--- src/rtl/cluster_pwr_seq.sv ---
// Power, clock, isolation and reset sequencer for NB_CLUSTERS cluster domains.
// One Moore FSM per cluster; power-up grants are serialised round-robin.
module cluster_pwr_seq #(
  parameter int unsigned                NB_CLUSTERS       = 2,
  parameter int unsigned                BOOT_ADDR_WIDTH   = 64,
  parameter logic [BOOT_ADDR_WIDTH-1:0] BOOT_ADDR_DEFAULT = 'h1C00_8000,
  parameter int unsigned                ISO_CYCLES        = 4,
  parameter int unsigned                RST_CYCLES        = 8,
  parameter int unsigned                TIMEOUT_CYCLES    = 1024
) (
  input  logic                                        clk_i,
  input  logic                                        rst_i,
  input  logic [NB_CLUSTERS-1:0]                      on_req_i,
  input  logic [NB_CLUSTERS-1:0]                      off_req_i,
  input  logic [NB_CLUSTERS-1:0]                      err_clr_i,
  input  logic [NB_CLUSTERS-1:0][BOOT_ADDR_WIDTH-1:0] boot_addr_i,
  input  logic [NB_CLUSTERS-1:0]                      pow_ack_i,
  input  logic [NB_CLUSTERS-1:0]                      cluster_busy_i,
  output logic [NB_CLUSTERS-1:0]                      cluster_pow_o,
  output logic [NB_CLUSTERS-1:0]                      cluster_clk_en_o,
  output logic [NB_CLUSTERS-1:0]                      cluster_iso_o,
  output logic [NB_CLUSTERS-1:0]                      cluster_rstn_o,
  output logic [NB_CLUSTERS-1:0]                      cluster_fetch_enable_o,
  output logic [NB_CLUSTERS-1:0][BOOT_ADDR_WIDTH-1:0] cluster_boot_addr_o,
  output logic [NB_CLUSTERS-1:0][2:0]                 state_o,
  output logic [NB_CLUSTERS-1:0]                      done_irq_o,
  output logic [NB_CLUSTERS-1:0]                      err_irq_o
);

  localparam int unsigned MAX_A   = (TIMEOUT_CYCLES > ISO_CYCLES) ? TIMEOUT_CYCLES : ISO_CYCLES;
  localparam int unsigned CNT_MAX = (MAX_A > RST_CYCLES) ? MAX_A : RST_CYCLES;
  localparam int unsigned CNT_W   = $clog2(CNT_MAX + 1);
  localparam int unsigned PTR_W   = (NB_CLUSTERS > 1) ? $clog2(NB_CLUSTERS) : 1;

  typedef enum logic [2:0] {
    S_OFF      = 3'd0,
    S_WAIT_PWR = 3'd1,
    S_CLK_ON   = 3'd2,
    S_RST      = 3'd3,
    S_RUN      = 3'd4,
    S_DRAIN    = 3'd5,
    S_PWR_DN   = 3'd6,
    S_ERR      = 3'd7
  } state_e;

  state_e                                      state_q [NB_CLUSTERS];
  state_e                                      state_d [NB_CLUSTERS];
  logic [CNT_W-1:0]                            cnt_q   [NB_CLUSTERS];
  logic [CNT_W-1:0]                            cnt_d   [NB_CLUSTERS];
  logic [NB_CLUSTERS-1:0]                      pend_q, pend_d;
  logic [NB_CLUSTERS-1:0]                      pow_q, pow_d, clk_en_q, clk_en_d, iso_q, iso_d;
  logic [NB_CLUSTERS-1:0]                      rstn_q, rstn_d, fetch_q, fetch_d;
  logic [NB_CLUSTERS-1:0]                      done_q, done_d, err_q, err_d;
  logic [NB_CLUSTERS-1:0][BOOT_ADDR_WIDTH-1:0] boot_q, boot_d;
  logic [PTR_W-1:0]                            ptr_q, ptr_d;
  logic [NB_CLUSTERS-1:0]                      on_ok, off_ok, eligible, grant_oh;

  // Simultaneous on/off requests cancel each other; a cancelling cluster is not grantable.
  assign on_ok    = on_req_i & ~off_req_i;
  assign off_ok   = off_req_i & ~on_req_i;
  assign eligible = pend_q & ~off_ok;

  always_comb begin
    logic             any_wait;
    logic [PTR_W-1:0] idx;
    any_wait = 1'b0;
    idx      = '0;
    grant_oh = '0;
    ptr_d    = ptr_q;
    for (int unsigned i = 0; i < NB_CLUSTERS; i++) begin
      if (state_q[i] == S_WAIT_PWR) any_wait = 1'b1;
    end
    for (int unsigned k = 0; k < NB_CLUSTERS; k++) begin
      idx = PTR_W'(((ptr_q + k) >= NB_CLUSTERS) ? (ptr_q + k - NB_CLUSTERS) : (ptr_q + k));
      if (!any_wait && (grant_oh == '0) && eligible[idx]) begin
        grant_oh[idx] = 1'b1;
        ptr_d         = ((32'(idx) + 1) >= NB_CLUSTERS) ? '0 : idx + 1'b1;
      end
    end
  end

  always_comb begin
    state_d  = state_q;
    cnt_d    = cnt_q;
    pend_d   = pend_q;
    boot_d   = boot_q;
    pow_d    = '0;
    clk_en_d = '0;
    iso_d    = '1;
    rstn_d   = '0;
    fetch_d  = '0;
    done_d   = '0;
    err_d    = '0;
    for (int unsigned i = 0; i < NB_CLUSTERS; i++) begin
      case (state_q[i])
        S_OFF: begin
          if (on_ok[i]) begin
            pend_d[i] = 1'b1;
            boot_d[i] = boot_addr_i[i];
          end else if (off_ok[i]) begin
            pend_d[i] = 1'b0;
          end
          if (grant_oh[i]) begin
            state_d[i] = S_WAIT_PWR;
            pend_d[i]  = 1'b0;
          end
        end
        S_WAIT_PWR: begin
          if (pow_ack_i[i])                              state_d[i] = S_CLK_ON;
          else if (cnt_q[i] == CNT_W'(TIMEOUT_CYCLES))   state_d[i] = S_ERR;
        end
        S_CLK_ON: if (cnt_q[i] == CNT_W'(ISO_CYCLES - 1)) state_d[i] = S_RST;
        S_RST:    if (cnt_q[i] == CNT_W'(RST_CYCLES - 1)) state_d[i] = S_RUN;
        S_RUN:    if (off_ok[i])                          state_d[i] = S_DRAIN;
        S_DRAIN: begin
          if (!cluster_busy_i[i])                        state_d[i] = S_PWR_DN;
          else if (cnt_q[i] == CNT_W'(TIMEOUT_CYCLES))   state_d[i] = S_ERR;
        end
        S_PWR_DN: begin
          if (!pow_ack_i[i])                             state_d[i] = S_OFF;
          else if (cnt_q[i] == CNT_W'(TIMEOUT_CYCLES))   state_d[i] = S_ERR;
        end
        S_ERR: begin
          if (err_clr_i[i]) begin
            state_d[i] = S_OFF;
            pend_d[i]  = 1'b0;
          end
        end
      endcase

      if (state_d[i] != state_q[i]) begin
        cnt_d[i] = '0;
      end else if ((state_q[i] inside {S_WAIT_PWR, S_CLK_ON, S_RST, S_DRAIN, S_PWR_DN}) &&
                   (cnt_q[i] != CNT_W'(CNT_MAX))) begin
        cnt_d[i] = cnt_q[i] + 1'b1;
      end

      // Outputs are decoded from the next state so they register alongside it.
      case (state_d[i])
        S_WAIT_PWR: pow_d[i] = 1'b1;
        S_CLK_ON: begin
          pow_d[i]    = 1'b1;
          clk_en_d[i] = 1'b1;
        end
        S_RST: begin
          pow_d[i]    = 1'b1;
          clk_en_d[i] = 1'b1;
          iso_d[i]    = 1'b0;
        end
        S_RUN: begin
          pow_d[i]    = 1'b1;
          clk_en_d[i] = 1'b1;
          iso_d[i]    = 1'b0;
          rstn_d[i]   = 1'b1;
          fetch_d[i]  = 1'b1;
        end
        S_DRAIN: begin
          pow_d[i]    = 1'b1;
          clk_en_d[i] = 1'b1;
          iso_d[i]    = 1'b0;
          rstn_d[i]   = 1'b1;
        end
        default: ;
      endcase

      done_d[i] = (state_d[i] != state_q[i]) &&
                  ((state_d[i] == S_RUN) || ((state_d[i] == S_OFF) && (state_q[i] == S_PWR_DN)));
      err_d[i]  = (state_d[i] != state_q[i]) && (state_d[i] == S_ERR);
    end
  end

  always_ff @(posedge clk_i) begin
    if (rst_i) begin
      for (int unsigned i = 0; i < NB_CLUSTERS; i++) begin
        state_q[i] <= S_OFF;
        cnt_q[i]   <= '0;
      end
      pend_q   <= '0;
      pow_q    <= '0;
      clk_en_q <= '0;
      iso_q    <= '1;
      rstn_q   <= '0;
      fetch_q  <= '0;
      done_q   <= '0;
      err_q    <= '0;
      boot_q   <= {NB_CLUSTERS{BOOT_ADDR_DEFAULT}};
      ptr_q    <= '0;
    end else begin
      state_q  <= state_d;
      cnt_q    <= cnt_d;
      pend_q   <= pend_d;
      pow_q    <= pow_d;
      clk_en_q <= clk_en_d;
      iso_q    <= iso_d;
      rstn_q   <= rstn_d;
      fetch_q  <= fetch_d;
      done_q   <= done_d;
      err_q    <= err_d;
      boot_q   <= boot_d;
      ptr_q    <= ptr_d;
    end
  end

  always_comb begin
    state_o = '0;
    for (int unsigned i = 0; i < NB_CLUSTERS; i++) state_o[i] = state_q[i];
  end

  assign cluster_pow_o          = pow_q;
  assign cluster_clk_en_o       = clk_en_q;
  assign cluster_iso_o          = iso_q;
  assign cluster_rstn_o         = rstn_q;
  assign cluster_fetch_enable_o = fetch_q;
  assign cluster_boot_addr_o    = boot_q;
  assign done_irq_o             = done_q;
  assign err_irq_o              = err_q;

endmodule

--- config.mk ---
export PLATFORM = ihp-sg13g2
export DESIGN_NAME = cluster_pwr_seq
export DESIGN_NICKNAME = d
export VERILOG_FILES = /design/src/rtl/cluster_pwr_seq.sv
export SDC_FILE = /design/constraint.sdc
export NUM_CORES = 1
export LEC_CHECK = 0
export BUFFER_PORTS_ARGS = -buffer_cell sg13g2_buf_4
export CAP_MARGIN = 20
export CORE_MARGIN = 22
export CORE_UTILIZATION = 41
export CTS_CLUSTER_SIZE = 8
export DETAILED_ROUTE_END_ITERATION = 7
export HOLD_SLACK_MARGIN = 0.03
export PLACE_DENSITY_LB_ADDON = 0.2
export SLEW_MARGIN = 20
export SYNTH_ARGS = -nofsm -noshare
export SYNTH_HDL_FRONTEND = slang
export SYNTH_SLANG_ARGS = --single-unit
--- constraint.sdc ---
create_clock -name clk_i -period 1.38 [get_ports clk_i]
set_input_delay 0.069 -clock clk_i [delete_from_list [all_inputs] [get_ports clk_i]]
set_output_delay 0.069 -clock clk_i [all_outputs]
set_load 0.01 [all_outputs]
==> parameters.txt, run 1 <==
Parameter                              Value

Final layout
  Fraction of final layout cells with drive strength greater than 1 ... 0.254
  Number of filler instances in the final layout ... 1,619
  Antenna Cells ... 0
  Area used by sequential logic in the layout ... 8490 um2
  Synthesis-to-layout area growth ... 67.6%
  Final nets ... 1,753
  Multi-input gate area in the final layout ... 5620 um2
  Post-route cell area ... 24,800 um2

Logic synthesis
  Synth top cells by count ... sg13g2_nand2_1, sg13g2_dfrbpq_1, sg13g2_a21oi_1
  Main area contributors after synthesis ... sg13g2_dfrbpq_1, sg13g2_nand2_1, sg13g2_a21oi_1
  Distinct cell type count after synthesis ... 33
  Cell Area, Synth ... 14,800 um2
  Top FF cell, synth ... sg13g2_dfrbpq_1
  Syn Inst Count ... 885
  Area share of the leading cell type in the synthesized netlist ... 0.573
  Top cell type by total area after synthesis ... sg13g2_dfrbpq_1
  Total of warnings raised by yosys ... 1
  Leading cell type by number of instances after synthesis ... sg13g2_nand2_1
  Per-instance average area after synthesis ... 16.7 um2
  Synthesized flop and latch total ... 173
  Fraction of the yosys area taken by sequential cells ... 0.573

Worst setup path
  Critical path's top delay family ... simple AND/OR/NAND/NOR gates
  Most used cell along the critical path ... sg13g2_a221oi_1
  Setup slack of the worst register-to-register path ... 0.03 ns
  CP max-delay cell ... sg13g2_nand4_1
  Max Fanout on Critical Path ... 8
  Required time of the critical path ... 1.63 ns
  Worst setup path class ... reg2reg
  Element type at the critical path end ... register
  Critical path launch point type ... register
  Worst reg2reg startpoint ... cnt_q[18]$_SDFFE_PP0P_
  Cells traversed along the worst timing path ... nor4_2 > nand4_1 > a221oi_1 > a221oi_1 > o21ai_1 > buf_4 > buf_16 > nor2_2
  Worst reg-to-reg path cell count ... 8
  Worst path buffer plus inverter count ... 2
  Arrival time of data at the critical path endpoint ... 1.60 ns
  Largest incremental delay on the critical path ... 0.23 ns
  Endpoint of the most critical register-to-register path ... cnt_q[14]$_SDFFE_PP0P_

Global route
  Antenna violations before repair ... 0
  Total grt overflow ... 0
  Largest net degree at the start of global routing ... 17
  Number of global-route vias before repair ... 8,683
  First-pass GRT wire length ... 64,200 um
  GRT Overall Usage ... 0.103

STA
  Final worst path period need ... 1.35 ns
  Worst max-slew margin expressed relative to the limit ... 0.915
  Number of pins exceeding their max-slew limit in the final report ... 0
  Clock Skews ... 0.0215 ns
  Share of the clock period used by the worst path ... 0.979
  Final hold viol count ... 0
  Highest achievable clock rate ... 740 MHz
  Final setup TNS ... 0 ns
  Max-fanout violation count ... 1
  Worst Hold Margin ... 0.0688 ns
  Setup-violating endpoint count in the final report ... 0
  Setup repair after global routing missed its margin ... yes
  Worst-Margin Slew ... 0.213 ns

Die
  Chip Width ... 234 um
  Height of the chip ... 234 um
  Initial core utilization ... 0.413
  Tap cell instance count ... 0
  I/O pin count ... 288
  Die Footprint ... 54,700 um2
  Row Count ... 50
  Area of the core ... 35,800 um2

Placed design
  Detailed Place HPWL ... 30,700 um
  GPL Wtd Cong ... 0.584
  Count of input and output buffers ... 287
  Instance area at placement ... 20,800 um2

Routing
  DR vias/cell ... 5.30
  Iter 0 DRT Violations ... 639
  Antenna Violating Nets Remaining ... 0
  Detailed Routing Iterations Pass 1 ... 5
  Routed wire length per instance ... 26.6 um
  Vias ... 8,611
  Final wirelength ... 43,200 um
  Number of design rule violations left after detail routing ... 0

CTS
  TritonCTS clock tree ... done
  Clock tree root driver cell ... sg13g2_buf_8
  Clock transition time at the flip-flop clock pins of the worst setup and hold paths ... 0.03 ns
  H-tree depth ... 5
  Number of buffers inserted during clock tree synthesis ... 49
  Clock sinks ... 173
  Worst-skew pair later-pin latency ... 0.38 ns
  Maximum buffer depth of the clock tree ... 3

Min path
  Origin of the worst min-delay path ... pow_ack_i[1]
  Instance count along the most critical hold path ... 4
  Worst-case hold path end point ... done_irq_o[1]$_SDFF_PP0_
  Worst hold path type ... in2reg

Power
  Total Power Consumption ... 13.7 mW
  Power per unit of standard cell area ... 551 nW/um2
  Leakage power ... 923 nW
  Peak VDD IR ... 0.0103 V

Outcome
  Violations in the final reports ... fanout limit
  Result of the run ... finished with violations

Run
  Count of max-cap constraint violations ... 0
-- how the worst max path moves through the flow --
| stage | from | to | cells past startpoint |
|---|---|---|---|
| after global routing | cnt_q[18]$_SDFFE_PP0P_ | cluster_iso_o[0]$_SDFF_PP1_ | 6 |
| final | cnt_q[18]$_SDFFE_PP0P_ | cnt_q[14]$_SDFFE_PP0P_ | 8 |
| after detailed placement | state_o[0]$_SDFF_PP0_ | cnt_q[16]$_SDFFE_PP0P_ | 8 |
| after floorplan | state_o[3]$_SDFF_PP0_ | cnt_q[10]$_SDFFE_PP0P_ | 8 |
| after global placement | state_o[0]$_SDFF_PP0_ | cnt_q[20]$_SDFFE_PP0P_ | 8 |
| after CTS | state_o[3]$_SDFF_PP0_ | cnt_q[8]$_SDFFE_PP0P_ | 8 |
-- repair_timing --
action                                  CTS  global route
hold endpoints to repair                134             0
pin swaps                                 0            19
endpoints found under the setup margin    8            64
setup buffers                             1            12
hold buffers                            137             0
resized for setup                         0            28
-- state kept, by name (all words and copies together), names as in the netlist, 2 cells and up --
signal                  cells
cluster_pow_o               2
cluster_fetch_enable_o      2
cnt_q                      22
err_irq_o                   2
state_o                     6
done_irq_o                  2
cluster_boot_addr_o       128
cluster_rstn_o              2
cluster_clk_en_o            2
cluster_iso_o               2
pend_q                      2
-- power breakdown --
| group | switching (mW) | internal [mW] | total, mW |
|---|---|---|---|
| Clock | 1.71 | 3.47 | 5.18 |
| Combinational | 0.602 | 0.789 | 1.39 |
| Sequential | 0.0791 | 7.02 | 7.10 |
-- tightest hold or removal path: stages --
cell and delay (ns):
sg13g2_buf_4 0.08, sg13g2_nor2_1 0.05, sg13g2_a221oi_1 0.13, sg13g2_a21oi_1 0.08
-- layer usage --
layer / track usage / vias to the layer above / share of wire / routed length (um)
Metal5: 0 / - / 0.00014 / 6
Metal4: 0.00289 / 2 / 0.034 / 1460
Metal3: 0.149 / 249 / 0.41 / 17600
Metal2: 0.273 / 3994 / 0.56 / 24100
Metal1: - / 4366 / - / -
-- kinds of logic after synthesis --
family	Yosys count	synth area share
AO/OA/AOI/OAI	168	0.109
AND/OR/NAND/NOR	446	0.248
flip-flops	173	0.573
buffers and inverters	76	0.0491
other	1	0.000491
XOR/XNOR	21	0.0206
-- placed cells by master (no fill, tap or decap), types with 11 or more instances in the layout --
master	synthesis	routed
sg13g2_nor2_1	26	26
sg13g2_buf_2	18	26
sg13g2_dfrbpq_1	173	167
sg13g2_nand2_1	286	286
sg13g2_buf_8	2	43
sg13g2_inv_1	12	25
sg13g2_buf_4	18	298
sg13g2_nor3_1	11	11
sg13g2_dlygate4sd3_1	0	137
sg13g2_nand3_1	26	26
sg13g2_and2_1	26	24
sg13g2_xnor2_1	15	15
sg13g2_buf_1	26	97
sg13g2_buf_16	0	17
sg13g2_tiehi	1	173
sg13g2_a21oi_1	135	134
-- layout make-up --
class	instances	area share
Clock buffer	49	0.0607
Clock inverter	13	0.00286
Inverter	12	0.00264
Multi-Input combinational cell	635	0.227
Sequential cell	173	0.342
Tie cell	173	0.0507
Timing Repair Buffer	569	0.314
-- per-stage QoR --
stage,instances,util,worst slack (ns)
2_1_floorplan,1057,-,0.0900
3_5_place_dp,1413,0.579,0.0154
6_report,1624,0.692,0.0285
5_1_grt,1624,0.692,-0.0501
4_1_cts,1613,0.686,0.00197
3_3_place_gp,1413,0.579,-0.00290
No activity file was read; power rests on OpenSTA's default activity.
==> inputs of run 2 (changes only) <==
Clock period 1.38 ns to 1.5 ns, I/O delays scaled along.
==> parameters.txt, run 2 (same netlist as run 1, synthesis figures left out) <==
Parameter                              Value

Outcome
  Result of the run ... finished with violations
  Violations in the final reports ... fanout limit

Worst setup path
  Worst path buffer plus inverter count ... 1
  CP max-delay cell ... sg13g2_dfrbpq_1
  Largest incremental delay on the critical path ... 0.23 ns
  Critical path's top delay family ... simple AND/OR/NAND/NOR gates
  Element type at the critical path end ... register
  Arrival time of data at the critical path endpoint ... 1.63 ns
  Worst setup path class ... reg2reg
  Critical path launch point type ... register
  Required time of the critical path ... 1.75 ns
  Most used cell along the critical path ... sg13g2_a221oi_1
  Max Fanout on Critical Path ... 8
  Cells traversed along the worst timing path ... nor3_1 > nand4_1 > a221oi_1 > a221oi_1 > o21ai_1 > buf_4 > nor2_2

STA
  Worst-Margin Slew ... 0.281 ns
  Final setup TNS ... 0 ns
  Setup-violating endpoint count in the final report ... 0
  Max-fanout violation count ... 1
  Share of the clock period used by the worst path ... 0.921
  Highest achievable clock rate ... 724 MHz
  Worst max-slew margin expressed relative to the limit ... 0.888
  Setup repair after global routing missed its margin ... yes
  Final worst path period need ... 1.38 ns
  Final hold viol count ... 0
  Number of pins exceeding their max-slew limit in the final report ... 0
  Clock Skews ... 0.00914 ns

Placed design
  GPL Wtd Cong ... 0.587
  Count of input and output buffers ... 287
  Detailed Place HPWL ... 30,200 um

Routing
  Antenna Violating Nets Remaining ... 0
  Detailed Routing Iterations Pass 1 ... 4
  Vias ... 8,330
  Final wirelength ... 42,000 um
  Routed wire length per instance ... 26.5 um
  DR vias/cell ... 5.25
  Iter 0 DRT Violations ... 512
  Number of design rule violations left after detail routing ... 0

Global route
  First-pass GRT wire length ... 63,300 um
  Number of global-route vias before repair ... 8,648
  Largest net degree at the start of global routing ... 17
  Total grt overflow ... 0
  GRT Overall Usage ... 0.101
  Antenna violations before repair ... 0

Final layout
  Commonest non-fill, non-tap cells in the layout ... sg13g2_buf_4, sg13g2_nand2_1, sg13g2_tiehi, sg13g2_dfrbpq_1, sg13g2_dlygate4sd3_1
  Number of flip-flops in the largest register ... 128
  Fraction of final layout cells with drive strength greater than 1 ... 0.243
  Final core utilization ... 0.679
  Synthesis-to-layout area growth ... 64.6%
  Antenna Cells ... 0
  Most common cell after layout, fill and taps aside ... sg13g2_buf_4
  Final nets ... 1,716

Die
  Initial core utilization ... 0.413
  Tap cell instance count ... 0
  I/O pin count ... 288
  Area of the core ... 35,800 um2
  Row Count ... 50
  Chip Width ... 234 um
  Die Footprint ... 54,700 um2
  Height of the chip ... 234 um

Power
  Peak VDD IR ... 0.0113 V
  Power per unit of standard cell area ... 513 nW/um2
  Leakage power ... 951 nW
  Total Power Consumption ... 12.5 mW

CTS
  Clock sinks ... 173
  Number of buffers inserted during clock tree synthesis ... 49
  TritonCTS clock tree ... done
  Maximum buffer depth of the clock tree ... 3
  H-tree depth ... 5
  Clock tree root driver cell ... sg13g2_buf_8
  Worst-skew pair later-pin latency ... 0.37 ns
  Clock transition time at the flip-flop clock pins of the worst setup and hold paths ... 0.03 ns

Min path
  Worst hold path type ... in2reg

Run
  Count of max-cap constraint violations ... 0
[run 2: changes by cell type in the layout (fill, tap and decap cells not counted), sizes merged]
cell / before / now
buf: 481 / 443
dlygate4sd3: 137 / 138
[run 2: final cells by class]
type / instances / area (um2)
Clock buffer: 49 / 1500
Fill cell: 1630 / 11500
Tie cell: 173 / 1260
Inverter: 12 / 65.3
Multi-Input combinational cell: 635 / 5600
Clock inverter: 13 / 70.8
Sequential cell: 173 / 8480
Timing Repair Buffer: 532 / 7370
[run 2: tightest hold or removal path, delay by kind of cell]
family | cells | cell delay (ns)
compound gates | 2 | 0.24
buf+inv | 1 | 0.08
simple gates | 1 | 0.05
[run 2: final timing paths]
path,start,endpoint,slack (ns),cells after the start
setup reg to reg,cnt_q[14]$_SDFFE_PP0P_,cnt_q[18]$_SDFFE_PP0P_,0.12,7
hold / removal,pow_ack_i[1],done_irq_o[1]$_SDFF_PP0_,0.11,4
setup / recovery,cnt_q[14]$_SDFFE_PP0P_,cnt_q[18]$_SDFFE_PP0P_,0.12,7
hold reg to reg,cluster_boot_addr_o[80]$_SDFFE_PP0P_,cluster_boot_addr_o[80]$_SDFFE_PP0P_,0.30,2
[run 2: layer usage]
| metal | global-route usage | share of wire | routed length [um] | vias up |
|---|---|---|---|---|
| Metal4 | 0.00489 | 0.039 | 1630 | 0 |
| Metal2 | 0.262 | 0.54 | 22900 | 3834 |
| Metal5 | 0 | 0 | 0 | - |
| Metal1 | - | - | - | 4293 |
| Metal3 | 0.151 | 0.42 | 17500 | 203 |
[run 2: report_power, final]
part	internal, mW	switching (mW)
sequential	6.45	0.0718
clock	3.19	1.55
combinational	0.691	0.537
total	10.3	2.16
[run 2: timing repair]
action	CTS	global route
setup buffers	0	7
hold buffers	138	0
endpoints found under the hold margin	131	0
resized for setup	0	12
setup endpoints to repair	0	37
[run 2: per-stage QoR]
step | instances | area (um2) | hold WS, ns | setup slack (ns)
after floorplan | 1057 | 16000 | 0.181 | 0.210
after global placement | 1380 | 20400 | 0.244 | 0.103
after detailed placement | 1380 | 20400 | 0.248 | 0.0674
after CTS | 1580 | 24200 | 0.0845 | 0.0505
after global routing | 1587 | 24300 | 0.120 | -0.0408
final | 1587 | 24300 | 0.109 | 0.119
==> inputs of run 3 (changes only) <==
Settings changed: ABC_AREA from default to 1, ABC_CLOCK_PERIOD_IN_PS from default to 1500, GPL_TIMING_DRIVEN from default to 0.
==> parameters.txt, run 3 <==
Parameter                              Value

Logic synthesis
  Area share of the leading cell type in the synthesized netlist ... 0.573
  Fraction of the yosys area taken by sequential cells ... 0.573
  Cell Area, Synth ... 14,800 um2
  Synthesized flop and latch total ... 173
  Per-instance average area after synthesis ... 15.9 um2
  Synth top cells by count ... sg13g2_dfrbpq_1, sg13g2_inv_1, sg13g2_a21oi_1
  Top FF cell, synth ... sg13g2_dfrbpq_1
  Distinct cell type count after synthesis ... 28
  Top cell type by total area after synthesis ... sg13g2_dfrbpq_1
  Syn Inst Count ... 931
  Leading cell type by number of instances after synthesis ... sg13g2_dfrbpq_1
  Total of warnings raised by yosys ... 1
  Main area contributors after synthesis ... sg13g2_dfrbpq_1, sg13g2_a21oi_1, sg13g2_o21ai_1

Min path
  Origin of the worst min-delay path ... on_req_i[0]
  Instance count along the most critical hold path ... 5
  Worst hold path type ... in2reg

STA
  Setup-violating endpoint count in the final report ... 0
  Final worst path period need ... 1.44 ns
  Final setup TNS ... 0 ns
  Highest achievable clock rate ... 695 MHz
  Worst max-slew margin expressed relative to the limit ... 0.915
  Setup WS post-layout ... 0.0609 ns
  Number of pins exceeding their max-slew limit in the final report ... 0
  Final hold viol count ... 0
  Max-fanout violation count ... 1
  Share of the clock period used by the worst path ... 0.959
  Worst-Margin Slew ... 0.213 ns
  Clock Skews ... 0.0151 ns

Worst setup path
  Worst reg2reg startpoint ... state_o[1]$_SDFF_PP0_
  Arrival time of data at the critical path endpoint ... 1.69 ns
  Worst setup path class ... reg2reg
  Beginning of the critical path ... state_o[1]$_SDFF_PP0_
  Required time of the critical path ... 1.75 ns
  Worst reg-to-reg path cell count ... 13
  Element type at the critical path end ... register
  Critical path launch point type ... register
  Max Fanout on Critical Path ... 8

Final layout
  Number of flip-flops in the largest register ... 128
  Commonest non-fill, non-tap cells in the layout ... sg13g2_buf_4, sg13g2_inv_1, sg13g2_tiehi, sg13g2_dfrbpq_1, sg13g2_a21oi_1
  Antenna Cells ... 0
  Non-filler cells, final ... 1,652
  Number of filler instances in the final layout ... 1,661
  Final core utilization ... 0.686
  Synthesis-to-layout area growth ... 66.4%
  Fraction of final layout cells with drive strength greater than 1 ... 0.269
  Final nets ... 1,781
  Most common cell after layout, fill and taps aside ... sg13g2_buf_4

Placed design
  Setup WS pre-CTS ... -0.608 ns
  Detailed Place HPWL ... 31,100 um
  Total placed cells including tap cells ... 1,435
  GPL Wtd Cong ... 0.582
  Count of input and output buffers ... 286

Routing
  Vias ... 8,437
  Final wirelength ... 43,900 um
  Antenna Violating Nets Remaining ... 0
  Total Metal4 wirelength after detailed routing ... 1890 um
  Number of design rule violations left after detail routing ... 0
  Routed wire length per instance ... 26.6 um
  DR vias/cell ... 5.11
  Routed length on Metal3 ... 17,200 um
  Iter 0 DRT Violations ... 454
  Total routed wire length on the Metal2 layer ... 24,700 um
  Detailed Routing Iterations Pass 1 ... 4

Power
  Peak VDD IR ... 0.0140 V
  Total Power Consumption ... 12.8 mW
  Net switching fraction of the power ... 0.181
  Power dissipated by switching net loads ... 2.33 mW
  Combinational power share ... 0.109
  Power per unit of standard cell area ... 521 nW/um2
  Leakage power ... 936 nW
  Clock power share ... 0.373
  Portion of total power attributed to sequential cells ... 0.518
  Design internal power ... 10.5 mW

CTS
  TritonCTS clock tree ... done
  Clock tree root driver cell ... sg13g2_buf_8
  Clock transition time at the flip-flop clock pins of the worst setup and hold paths ... 0.03 ns
  Worst-skew pair later-pin latency ... 0.38 ns
  Maximum buffer depth of the clock tree ... 3
  Clock sinks ... 173
  H-tree depth ... 5
  Number of buffers inserted during clock tree synthesis ... 49

Die
  Die Footprint ... 54,700 um2
  Initial core utilization ... 0.413
  Height of the chip ... 234 um
  I/O pin count ... 288
  Chip Width ... 234 um
  Row Count ... 50
  Area of the core ... 35,800 um2
  Tap cell instance count ... 0

Global route
  Total grt overflow ... 0
  First-pass GRT wire length ... 64,400 um
  Antenna violations before repair ... 0
  Largest net degree at the start of global routing ... 17
  GRT Overall Usage ... 0.104
  Number of global-route vias before repair ... 8,558

Outcome
  Violations in the final reports ... fanout limit
  Result of the run ... finished with violations

Run
  Count of max-cap constraint violations ... 0
run 3: kinds of logic after synthesis:
kind of cell	after synthesis	share of synthesized area
other cells	1	0.000491
flops	173	0.573
xor+xnor	16	0.0157
compound gates	274	0.169
simple gates	249	0.148
buf+inv	218	0.0935
run 3: path summary, 6_finish.rpt:
check	end	slack, ns
worst max-delay path	cluster_boot_addr_o[38]$_SDFFE_PP0P_	0.06
worst min-delay path	pend_q[0]$_SDFFE_PP0P_	0.06
worst max register to register	cluster_boot_addr_o[38]$_SDFFE_PP0P_	0.06
worst min register to register	cluster_boot_addr_o[12]$_SDFFE_PP0P_	0.29
run 3: what timing repair did:
action / CTS / global route
hold endpoints to repair: 131 / 0
gates resized for setup: 30 / 24
setup buffers: 11 / 16
endpoints found under the setup margin: 136 / 114
pin swaps: 2 / 10
hold buffers: 132 / 0
run 3: worst max-delay path, cell delays in order, from the launching register on:
cell	delay (ns)
sg13g2_dfrbpq_2	0.19
sg13g2_buf_8	0.08
sg13g2_buf_8	0.08
sg13g2_nor2_2	0.06
sg13g2_inv_1	0.06
sg13g2_nor2_2	0.08
sg13g2_nand2_1	0.06
sg13g2_buf_2	0.11
sg13g2_buf_4	0.10
sg13g2_buf_4	0.12
sg13g2_buf_2	0.10
sg13g2_buf_4	0.10
sg13g2_o21ai_1	0.14
sg13g2_a21oi_1	0.06
run 3: cell type report:
type                            instances  area, um2  share of cell area
Buffer                                 47        425              0.0173
Clock buffer                           49       1500              0.0611
Clock inverter                         13       70.8             0.00288
Inverter                              169        942              0.0383
Multi-Input combinational cell        539       4950               0.201
Sequential cell                       173       8480               0.345
Tie cell                              173       1260              0.0510
Timing Repair Buffer                  489       6970               0.283
run 3: power by group through the flow:
stage	sequential (mW)	combinational, mW	clock [mW]
after global routing	6.65	1.52	5.03
after detailed placement	6.68	1.09	0
after floorplan	6.71	0.363	0
after CTS	6.63	1.35	4.80
final	6.64	1.40	4.78
after global placement	6.67	1.05	0
run 3: layer usage:
layer,share of wire,vias up,global-route usage
Metal1,-,4390,-
Metal2,0.56,3842,0.277
Metal3,0.39,205,0.148
Metal4,0.043,0,0.00818
Metal5,0,-,0
run 3: through the flow:
step                instance area, um2  hold WS, ns
CTS                              24400       0.0337
floorplan                        16000        0.147
finish                           24600       0.0575
global route                     24600       0.0478
global placement                 20200        0.236
detailed placement               20500        0.238
